$ cat src/rtl/serial_adder_sequencer.sv
// serial_adder_sequencer
//   Adds two WIDTH-bit operands by stepping an external combinational
//   two-bit full adder one 2-bit slice per clock, least significant slice
//   first. Each slice's carry-out is registered and returned as the next
//   slice's carry-in. The finished sum is assembled in a result register.
//
// Ports
//   clk, rst_n      clock (rising edge), asynchronous active-low reset
//   start           request, sampled only while idle
//   op_a, op_b, cin operands, captured on the accepting edge
//   busy            high whenever the sequencer is not idle
//   done            one-cycle pulse, result/cout valid
//   result, cout    (op_a + op_b + cin) split into sum and carry, held until next accept
//   add_a, add_b    current 2-bit operand slices to the external adder
//   add_cin         running carry to the external adder
//   add_sum         sum returned by the external adder
//   add_cout        carry returned by the external adder
module serial_adder_sequencer #(
  parameter int unsigned WIDTH = 8
) (
  input  logic             clk,
  input  logic             rst_n,
  input  logic             start,
  input  logic [WIDTH-1:0] op_a,
  input  logic [WIDTH-1:0] op_b,
  input  logic             cin,
  output logic             busy,
  output logic             done,
  output logic [WIDTH-1:0] result,
  output logic             cout,
  output logic [1:0]       add_a,
  output logic [1:0]       add_b,
  output logic             add_cin,
  input  logic [1:0]       add_sum,
  input  logic             add_cout
);

  localparam int unsigned N     = WIDTH / 2;
  localparam int unsigned IDX_W = (N > 1) ? $clog2(N) : 1;

  localparam logic [1:0] IDLE = 2'd0;
  localparam logic [1:0] RUN  = 2'd1;
  localparam logic [1:0] DONE = 2'd2;

  localparam logic [IDX_W-1:0] LAST_IDX = IDX_W'(N - 1);

  // Reject odd or too-small widths at elaboration.
  if ((WIDTH < 2) || ((WIDTH % 2) != 0)) begin : g_bad_width
    $error("serial_adder_sequencer: WIDTH must be even and >= 2");
  end

  logic [1:0]       state_q,  state_d;
  logic [IDX_W-1:0] idx_q,    idx_d;
  logic [WIDTH-1:0] a_q,      a_d;
  logic [WIDTH-1:0] b_q,      b_d;
  logic             carry_q,  carry_d;
  logic [WIDTH-1:0] result_q, result_d;
  logic             cout_q,   cout_d;
  logic             busy_q,   busy_d;
  logic             done_q,   done_d;
  logic [1:0]       add_a_q,  add_a_d;
  logic [1:0]       add_b_q,  add_b_d;

  // State and datapath registers.
  always_ff @(posedge clk or negedge rst_n) begin
    if (!rst_n) begin
      state_q  <= IDLE;
      idx_q    <= '0;
      a_q      <= '0;
      b_q      <= '0;
      carry_q  <= 1'b0;
      result_q <= '0;
      cout_q   <= 1'b0;
      busy_q   <= 1'b0;
      done_q   <= 1'b0;
      add_a_q  <= 2'b00;
      add_b_q  <= 2'b00;
    end else begin
      state_q  <= state_d;
      idx_q    <= idx_d;
      a_q      <= a_d;
      b_q      <= b_d;
      carry_q  <= carry_d;
      result_q <= result_d;
      cout_q   <= cout_d;
      busy_q   <= busy_d;
      done_q   <= done_d;
      add_a_q  <= add_a_d;
      add_b_q  <= add_b_d;
    end
  end

  // Next-state and next-output logic. Adder-facing slices are produced one
  // cycle ahead so that add_a/add_b/add_cin come straight from flops.
  always_comb begin
    state_d  = state_q;
    idx_d    = idx_q;
    a_d      = a_q;
    b_d      = b_q;
    carry_d  = carry_q;
    result_d = result_q;
    cout_d   = cout_q;
    done_d   = 1'b0;
    add_a_d  = add_a_q;
    add_b_d  = add_b_q;

    case (state_q)
      IDLE: begin
        if (start) begin
          a_d      = op_a;
          b_d      = op_b;
          carry_d  = cin;
          idx_d    = '0;
          result_d = '0;
          add_a_d  = op_a[1:0];
          add_b_d  = op_b[1:0];
          state_d  = RUN;
        end
      end
      RUN: begin
        result_d[{idx_q, 1'b0} +: 2] = add_sum;
        if (idx_q == LAST_IDX) begin
          // Final slice: publish carry, park the adder inputs at zero.
          cout_d  = add_cout;
          done_d  = 1'b1;
          carry_d = 1'b0;
          idx_d   = '0;
          add_a_d = 2'b00;
          add_b_d = 2'b00;
          state_d = DONE;
        end else begin
          carry_d = add_cout;
          idx_d   = idx_q + IDX_W'(1);
          add_a_d = a_q[{idx_d, 1'b0} +: 2];
          add_b_d = b_q[{idx_d, 1'b0} +: 2];
        end
      end
      DONE: begin
        state_d = IDLE;
      end
      default: begin
        state_d = IDLE;
      end
    endcase

    busy_d = (state_d != IDLE);
  end

  assign busy    = busy_q;
  assign done    = done_q;
  assign result  = result_q;
  assign cout    = cout_q;
  assign add_a   = add_a_q;
  assign add_b   = add_b_q;
  assign add_cin = carry_q;

endmodule

$ cat config.mk
export PLATFORM = ihp-sg13g2
export DESIGN_NAME = serial_adder_sequencer
export DESIGN_NICKNAME = d
export VERILOG_FILES = /design/src/rtl/serial_adder_sequencer.sv
export SDC_FILE = /design/constraint.sdc
export NUM_CORES = 1
export LEC_CHECK = 0
export CORE_AREA = 18 18 101 104
export DETAILED_ROUTE_END_ITERATION = 7
export DIE_AREA = 0 0 119 122
export DONT_BUFFER_PORTS = 1
export HOLD_SLACK_MARGIN = 0.06
export PLACE_DENSITY = 0.63
export SETUP_SLACK_MARGIN = 0.4
export SYNTH_ARGS = -nofsm -noshare
export SYNTH_HDL_FRONTEND = slang
export SYNTH_SLANG_ARGS = --single-unit
$ cat constraint.sdc
create_clock -name clk -period 1 [get_ports clk]
set_input_delay 0.2 -clock clk [delete_from_list [all_inputs] [get_ports clk]]
set_output_delay 0.2 -clock clk [all_outputs]
set_load 0.01 [all_outputs]
==> flow_summary_export.csv, run 1 <==
group,metric,value,unit
sta,layout_min_cycle_time,0.8820,ns
outcome,status,"completed",
drt,routed_wl,5.009,mm
global_routing,antenna_found_initial,0,
power,peakVddDrop,6.845,mV
cells_and_area,final_cell_mix,"mux2_1 (20), o21ai_1 (17), dfrbpq_2 (16)",
synthesis,avgSynthCellArea,20.90,µm²
drt,route.detailed.drc,0,
worst_setup_path,end_kind,"register",
clock_network,cts.path.max_buffers,2,
worst_setup_path,ff2ff_path_depth,4,
drt,wl_per_cell,32.74,µm
die,tap_cells,0,
cells_and_area,multi_input_area,932.6,µm²
cells_and_area,antenna_cells,0,
worst_setup_path,max_stage_delay,0.21,ns
clock_network,clkTransAtPathRegs,0.04,ns
cells_and_area,area_delta_synth_final,11.07,%
synthesis,syn_nets,150,
synthesis,synth_cell_types,19,
clock_network,cts_tree,"done",
clock_network,htreeDepth,3,
sta,fin_ws,0.1180,ns
place,gp_congestion,0.4716,
sta,rsz0062_at_grt,"yes",
worst_setup_path,cp_top_family,"simple AND/OR/NAND/NOR gates",
drt,ant_nets,0,
die,die_w,119,µm
clock_network,cts_hold_buf,0,
die,rows,22,
worst_hold_path,min_path_type,"in2async",
worst_setup_path,required,1.10,ns
global_routing,grt_pass1_vias,1052,
clock_network,tritoncts.num_buffers,9,
clock_network,cts_sinks,31,
cells_and_area,ff_latch_area,1548,µm²
sta,setup_violations,0,
sta,hold_violations,0,
synthesis,synth_mux_area_share,13.67,%
synthesis,synth_cells,127,
place,io_buffers,0,
synthesis,synth_seq_cells,31,
synthesis,synth_compound_area_share,10.38,%
sta,relSlewSlack,93.80,%
power,p_leak,263.5,nW
synthesis,ys_warn_count,1,
worst_setup_path,path_cells,"nand2b_2, nor2_2, buf_8, mux2_1",
sta,drv_fanout,0,
sta,slew_viol_final,0,
cells_and_area,nFillCells,413,
synthesis,yosys.area_share.simple,9.434,%
worst_setup_path,timing.rr.end,"b_q[5]$_DFFE_PN0P_",
global_routing,grt_max_degree,32,
die,start_util,38.66,%
clock_network,root_buffer,"buf_4",
die,core_area,6866,µm²
worst_setup_path,crit_fanout,7,
synthesis,seq_area_frac_synth,57.22,%
sta,final.setup_skew,0.002856,ns
place,place_ws,0.06558,ns
sta,fmax,1134,MHz
cells_and_area,layout_commonest_cell,"mux2_1",
worst_setup_path,crit_type,"reg2reg",
power,power_per_cell_area,1646,nW/µm²
drt,viasPerCell,6.529,
worst_setup_path,worst_setup_path_start_kind,"register",
drt,firstDrtPassIters,4,
cells_and_area,nets,172,
place,dpl.hpwl,3.704,mm
die,ios,39,
synthesis,synth_area,2654,µm²
sta,final.setup.tns,0,ns
clock_network,clkLatencyLatePin,0.22,ns
worst_setup_path,rr_startpoint,"done$_DFF_PN0_",
sta,timing.final.crit_share,88.20,%
die,die_h,122,µm
cells_and_area,layout-drive-gt1-share,31.37,%
global_routing,grt_overflow,0,
synthesis,synth_comb_area_leader,"multiplexers",
flow_run,maxCapViolations,0,
worst_setup_path,path_buf_inv,1,
synthesis,synth-xor-area-share,0,%
drt,drt_iter0_markers,62,
die,die_area,14520,µm²
worst_setup_path,r2r_slack,0.12,ns
worst_setup_path,crit_arrival,0.98,ns
drt,dr_total_vias,999,
global_routing,grt_pass1_wl,7.300,mm
sta,tightest_slew,0.1554,ns
worst_setup_path,worst_path_max_delay_cell,"dfrbpq_2",
global_routing,track_usage,4.842,%
[state kept, by name (all words and copies together) (netlist names)]
register,count
cout,1
done,1
add_cin,1
a_q,6
add_a,2
b_q,6
idx_q,2
state_q,1
busy,1
add_b,2
result,8
[per-layer routing]
metal | vias up | track usage, % | routed length, µm
Metal5 | - | 0 | 0
Metal4 | 0 | 0 | 46
Metal3 | 18 | 6.688 | 1980
Metal2 | 475 | 13.69 | 2982
Metal1 | 506 | - | -
[Yosys cell counts]
cell type | number | area (µm²)
dfrbpq_1 | 31 | 1519
mux2_1 | 20 | 362.9
o21ai_1 | 17 | 154.2
inv_1 | 12 | 65.32
a22oi_1 | 7 | 75.94
nor3_1 | 6 | 54.43
a21oi_1 | 5 | 45.36
nand2_1 | 5 | 36.29
nand2b_1 | 5 | 45.36
nor2_1 | 4 | 29.03
buf_8 | 3 | 70.76
buf_16 | 2 | 90.72
nand2b_2 | 2 | 29.03
nor2b_1 | 2 | 18.14
or2_1 | 2 | 18.14
buf_2 | 1 | 9.072
inv_4 | 1 | 10.89
nand3_1 | 1 | 9.072
nor2_2 | 1 | 10.89
[report_power, final]
| part | internal, W | total (W) | switching [W] |
|---|---|---|---|
| Combinational | 0.000706 | 0.00132 | 0.000609 |
| Clock | 0.000388 | 0.000695 | 0.000307 |
| Sequential | 0.00252 | 0.00284 | 0.000320 |
[metrics by stage]
stage	util, %	std cells	hold WS [ns]	power, W	area [µm²]
floorplan	-	127	0.2956	0.003862	2709
global placement	37.66	128	0.3030	0.003885	2586
detailed placement	37.66	128	0.3063	0.003945	2586
CTS	41.89	149	0.07488	0.004790	2876
global route	42.94	153	0.06521	0.005100	2948
finish	42.94	153	0.07699	0.004854	2948
[repair_timing]
action	CTS	global route
pin swaps	5	4
setup buffers	6	4
resized for setup	20	5
endpoints found under the setup margin	47	47
[worst max-delay path by stage]
stage / slack, ns / startpoint / endpoint / cells after the start
after floorplan: 0.12 / done$_DFF_PN0_ / a_q[4]$_DFFE_PN0P_ / 5
after global placement: 0.07 / done$_DFF_PN0_ / cout$_DFFE_PN0P_ / 4
after detailed placement: 0.07 / done$_DFF_PN0_ / cout$_DFFE_PN0P_ / 4
after CTS: 0.13 / done$_DFF_PN0_ / b_q[5]$_DFFE_PN0P_ / 4
after global routing: 0.08 / done$_DFF_PN0_ / result[7]$_DFFE_PN0P_ / 5
final: 0.12 / done$_DFF_PN0_ / b_q[5]$_DFFE_PN0P_ / 4
[kinds of logic after synthesis]
kind of cell	Yosys count
compound gates	29
mux	20
simple gates	28
buf+inv	19
flops	31
[cell type report]
cell class | count | share of cell area (%)
flip-flops and latches | 31 | 52.49
multi-input cells | 77 | 31.63
repair buffers | 17 | 7.262
clock buffers | 14 | 5.662
inverters | 13 | 2.769
clock inverters | 1 | 0.1846
Note: power is estimated with default switching activity, not from simulation.
==> inputs of run 2 (changes only) <==
- ABC_AREA: default -> 1
- CORE_AREA: 18 18 101 104 -> 18 18 99 102
- DIE_AREA: 0 0 119 122 -> 0 0 117 120
==> flow_summary_export.csv, run 2 <==
group,metric,value,unit
drt,drt_iter0_markers,31,
drt,route.detailed.drc,0,
clock_network,clkLatencyLatePin,0.22,ns
synthesis,synth_seq_cells,31,
drt,wl_metal3,2.215,mm
sta,final.setup.tns,0,ns
clock_network,root_buffer,"buf_4",
die,core_area,6401,µm²
die,die_w,117,µm
sta,layout_min_cycle_time,0.8274,ns
cells_and_area,nFillCells,379,
synthesis,synth-xor-area-share,0,%
cells_and_area,multi_input_area,880.0,µm²
sta,setup_violations,0,
synthesis,synth.most_common_cell,"dfrbpq_1",
synthesis,synth_ff_type,"dfrbpq_1",
die,rows,21,
drt,firstDrtPassIters,4,
sta,fmax,1209,MHz
synthesis,synth_comb_area_leader,"simple AND/OR/NAND/NOR gates",
flow_run,maxCapViolations,0,
cells_and_area,fin_area,2983,µm²
die,tap_cells,0,
worst_setup_path,end_kind,"register",
synthesis,synth_common_cells,"dfrbpq_1 (31), nand2_1 (20), o21ai_1 (19)",
cells_and_area,nets,187,
sta,slew_viol_final,0,
die,ios,39,
drt,wl_per_cell,27.95,µm
synthesis,syn_nets,162,
sta,hold_ws,0.07634,ns
worst_setup_path,crit_type,"reg2reg",
worst_setup_path,worst_setup_path_start_kind,"register",
die,start_util,39.03,%
drt,routed_wl,4.723,mm
worst_setup_path,required,1.10,ns
global_routing,grt_pass1_wl,7.171,mm
synthesis,synth_top_cells_by_area,"dfrbpq_1 (61%), mux2_1 (8.0%), o21ai_1 (6.9%)",
sta,rsz0062_at_grt,"yes",
synthesis,synth_mux_area_share,7.989,%
clock_network,cts_tree,"done",
worst_hold_path,min_path_type,"in2async",
global_routing,grt_overflow,0,
place,io_buffers,0,
worst_setup_path,crit_arrival,0.93,ns
cells_and_area,layout-drive-gt1-share,34.32,%
drt,wl_metal2,2.472,mm
drt,dr_total_vias,1013,
cells_and_area,largest_reg_flops,8,
drt,wl_metal4,35,µm
synthesis,seq_area_frac_synth,60.79,%
place,placed_area,2518,µm²
cells_and_area,final_util,46.60,%
worst_setup_path,startpoint,"done$_DFF_PN0_",
sta,hold_violations,0,
clock_network,clkTransAtPathRegs,0.04,ns
cells_and_area,final_cell_mix,"o21ai_1 (19), dfrbpq_2 (17), nand2_1 (15)",
sta,drv_fanout,0,
global_routing,track_usage,5.006,%
sta,timing.final.crit_share,82.74,%
cells_and_area,ff_latch_area,1550,µm²
global_routing,grt_max_degree,32,
power,power_per_cell_area,1663,nW/µm²
synthesis,synth_area,2498,µm²
synthesis,synth_top_area_cell,"dfrbpq_1",
cells_and_area,area_delta_synth_final,19.39,%
clock_network,cts.path.max_buffers,2,
worst_setup_path,rr_startpoint,"done$_DFF_PN0_",
power,peakVddDrop,14.33,mV
global_routing,grt_pass1_vias,1037,
cells_and_area,layout_commonest_cell,"o21ai_1",
sta,final.setup_skew,0.004708,ns
synthesis,yosys.area_share.simple,15.18,%
die,die_h,120,µm
place,gp_congestion,0.5103,
sta,relSlewSlack,93.71,%
clock_network,tritoncts.num_buffers,9,
global_routing,antenna_found_initial,0,
die,die_area,14040,µm²
outcome,status,"completed",
cells_and_area,antenna_cells,0,
drt,viasPerCell,5.994,
clock_network,cts_sinks,31,
synthesis,ys_warn_count,1,
synthesis,synth_compound_area_share,9.875,%
worst_setup_path,crit_fanout,8,
clock_network,htreeDepth,3,
power,p_leak,230.2,nW
synthesis,synth_cell_types,17,
synthesis,avgSynthCellArea,17.97,µm²
drt,ant_nets,0,
synthesis,yosysTopAreaCellShare,60.79,%
place,dpl.hpwl,3.401,mm
sta,tightest_slew,0.1577,ns
synthesis,synth_cells,139,
run 2: cell types whose count changed after synthesis, moves of 5 or more:
cell,previous run,this run
mux2_1,20,11
nand3_1,1,8
nand2_1,5,20
a22oi_1,7,1
nand2b_1,5,0
nor2_1,4,10
run 2: per-layer routing:
metal   share of wire (%)  vias to the layer above  global-route usage, %
Metal5                  0                        -                      0
Metal3                 47                       14                  8.121
Metal1                  -                      537                      -
Metal4               0.74                        0                      0
Metal2                 52                      462                  12.53
run 2: cell type report:
| class | count | share of cell area [%] |
|---|---|---|
| flip-flops and latches | 31 | 51.95 |
| multi-input cells | 85 | 29.50 |
| repair buffers | 17 | 7.847 |
| clock buffers | 15 | 5.839 |
| inverters | 20 | 4.684 |
| clock inverters | 1 | 0.1825 |
run 2: cell families (layout without fill, tap and decap cells):
logic type,count (synthesis),count (layout)
AND/OR/NAND/NOR,47,47
flip-flops,31,31
multiplexers,11,11
buffers and inverters,23,53
AO/OA/AOI/OAI,27,27
run 2: worst paths after layout:
kind | to | slack, ns | cells past startpoint
setup / recovery | b_q[5]$_DFFE_PN0P_ | 0.17 | 6
hold / removal | result[4]$_DFFE_PN0P_ | 0.08 | 0
setup reg to reg | b_q[5]$_DFFE_PN0P_ | 0.17 | 6
hold reg to reg | a_q[5]$_DFFE_PN0P_ | 0.31 | 2
max in group asynchronous | result[0]$_DFFE_PN0P_ | 0.50 | 1
min in group clk | result[2]$_DFFE_PN0P_ | 0.09 | 2
run 2: where the power goes:
part	switching (W)	internal (W)	total, W
Sequential	0.000315	0.00253	0.00285
Combinational	0.000700	0.000707	0.00141
Clock	0.000304	0.000399	0.000703
run 2: what timing repair did:
item | in CTS | in global routing
setup buffers | 11 | 0
gates resized for setup | 37 | 3
pin swaps | 9 | 3
gates cloned | 0 | 0
hold buffers | 0 | 2
endpoints found under the setup margin | 47 | 47
endpoints found under the hold margin | 0 | 3
run 2: critical path, cell delays in order (launching register included):
cell and delay [ns]:
dfrbpq_2 0.21, inv_2 0.03, nand2_2 0.06, inv_2 0.05, nand2_2 0.11, buf_8 0.12
mux2_1 0.13
run 2: per-stage QoR:
| step | total power (W) | instances | setup slack (ns) |
|---|---|---|---|
| 3_3_place_gp | 0.003804 | 140 | 0.1110 |
| 6_report | 0.004959 | 169 | 0.1727 |
| 3_5_place_dp | 0.003829 | 140 | 0.09362 |
| 4_1_cts | 0.004933 | 167 | 0.1930 |
| 2_1_floorplan | 0.003593 | 139 | 0.1563 |
| 5_1_grt | 0.005244 | 169 | 0.1130 |
==> inputs of run 3 (changes only) <==
- clock period: 1 -> 0.8 ns (I/O delays scaled with it)
==> flow_summary_export.csv, run 3 (synthesis results as in run 2) <==
group,metric,value,unit
sta,slew_viol_final,0,
drt,routed_wl,4.685,mm
sta,drv_fanout,0,
worst_setup_path,crit_type,"reg2reg",
die,start_util,39.03,%
power,power_per_cell_area,2043,nW/µm²
worst_setup_path,path_cells,"inv_2, nand2_2, inv_2, buf_2, nand2_2, buf_2, mux2_1",
worst_setup_path,worst_setup_path_start_kind,"register",
global_routing,grt_overflow,0,
power,peakVddDrop,13.32,mV
global_routing,track_usage,4.910,%
die,die_w,117,µm
cells_and_area,layout.cells.non_filler,177,
sta,relSlewSlack,93.20,%
cells_and_area,nets,195,
sta,setup_violations,25,
cells_and_area,final_util,47.56,%
drt,viasPerCell,5.757,
drt,drt_iter0_markers,73,
outcome,status,"complete, but fails checks",
sta,hold_violations,0,
drt,dr_total_vias,1019,
global_routing,grt_max_degree,32,
worst_setup_path,end_kind,"register",
sta,final.setup.tns,-0.6469,ns
place,io_buffers,0,
outcome,violations,"negative setup slack",
die,core_area,6401,µm²
worst_setup_path,max_stage_delay,0.20,ns
worst_setup_path,crit_arrival,0.95,ns
sta,fin_ws,-0.04650,ns
clock_network,cts_tree,"done",
cells_and_area,area_delta_synth_final,21.86,%
clock_network,cts_sinks,31,
place,placed_cells,151,
drt,wl_per_cell,26.47,µm
cells_and_area,nFillCells,377,
die,ios,39,
cells_and_area,final_cell_mix,"o21ai_1 (19), dfrbpq_2 (19), buf_1 (19)",
clock_network,clkLatencyLatePin,0.22,ns
die,die_h,120,µm
cells_and_area,ff_latch_area,1553,µm²
sta,layout_min_cycle_time,0.8465,ns
place,gp_congestion,0.4995,
power,p_total,0.006219,W
clock_network,root_buffer,"buf_4",
global_routing,grt_pass1_vias,1089,
drt,firstDrtPassIters,4,
worst_setup_path,crit_fanout,4,
place,dpl.hpwl,3.527,mm
power,p_leak,228.6,nW
worst_setup_path,worst_path_max_delay_cell,"dfrbpq_2",
die,tap_cells,0,
clock_network,tritoncts.num_buffers,9,
die,rows,21,
worst_setup_path,required,0.90,ns
worst_hold_path,min_path_type,"in2async",
sta,tightest_slew,0.1706,ns
cells_and_area,largest_reg_flops,8,
global_routing,grt_pass1_wl,7.106,mm
clock_network,cts.path.max_buffers,2,
cells_and_area,multi_input_area,905.4,µm²
cells_and_area,antenna_cells,0,
die,die_area,14040,µm²
sta,final.setup_skew,0.004471,ns
flow_run,maxCapViolations,0,
sta,rsz0062_at_grt,"yes",
global_routing,antenna_found_initial,0,
cells_and_area,layout-drive-gt1-share,38.42,%
drt,route.detailed.drc,0,
sta,fmax,1181,MHz
drt,ant_nets,0,
sta,timing.final.crit_share,105.8,%
clock_network,clkTransAtPathRegs,0.04,ns
sta,hold_ws,0.03831,ns
clock_network,htreeDepth,3,
==> run 3: cell types whose count changed in the layout (fill, tap and decap cells not counted), moves of 2 or more <==
cell / change
nor3_2: +2
a21oi_1: -2
dfrbpq_2: +2
dlygate4sd3_1: -2
a21oi_2: +2
dfrbpq_1: -2
buf_1: +6
nor3_1: -2
inv_2: +2
buf_2: +4
==> run 3: layer usage <==
layer	part of all wire [%]	routed length, µm	vias to the layer above	track usage (%)
Metal1	-	-	550	-
Metal3	41	1937	18	7.188
Metal4	2.1	100	0	0.2094
Metal2	56	2647	451	13.15
Metal5	0	0	-	0
==> run 3: power by group <==
| part | total [W] | internal (W) | switching (W) |
|---|---|---|---|
| sequential | 0.00355 | 0.00318 | 0.000372 |
| clock | 0.000877 | 0.000498 | 0.000379 |
| combinational | 0.00179 | 0.000909 | 0.000883 |
==> run 3: critical path, delay by kind of cell, from the launching register on <==
family	cells	cell delay, ns
buffers and inverters	4	0.25
flip-flops	1	0.20
multiplexers	1	0.13
AND/OR/NAND/NOR	2	0.16
==> run 3: repair_timing <==
item,in CTS,in global routing
endpoints found under the hold margin,42,47
pin swaps,3,8
gates resized for setup,31,16
setup buffers,4,6
setup endpoints to repair,47,47
==> run 3: worst paths after layout <==
path | start | slack (ns) | endpoint | depth (start not counted)
hold reg to reg | a_q[5]$_DFFE_PN0P_ | 0.30 | a_q[5]$_DFFE_PN0P_ | 2
max in group asynchronous | rst_n | 0.73 | add_b[0]$_DFFE_PN0P_ | 0
setup reg to reg | done$_DFF_PN0_ | -0.05 | b_q[5]$_DFFE_PN0P_ | 7
setup / recovery | done$_DFF_PN0_ | -0.05 | b_q[5]$_DFFE_PN0P_ | 7
hold / removal | rst_n | 0.04 | b_q[5]$_DFFE_PN0P_ | 0
min in group clk | op_a[5] | 0.05 | a_q[5]$_DFFE_PN0P_ | 2
==> run 3: final cells by class <==
class	count	area share (%)
clock buffers	15	5.721
clock inverters	1	0.1788
inverters	20	4.112
multi-input cells	85	29.74
flip-flops and latches	31	51.01
repair buffers	25	9.237
==> run 3: through the flow <==
stage	area (µm²)	setup WS (ns)
4_1_cts	2912	-0.03478
6_report	3045	-0.04650
5_1_grt	3045	-0.1001
2_1_floorplan	2540	-0.04371
3_3_place_gp	2595	-0.04274
3_5_place_dp	2595	-0.06613
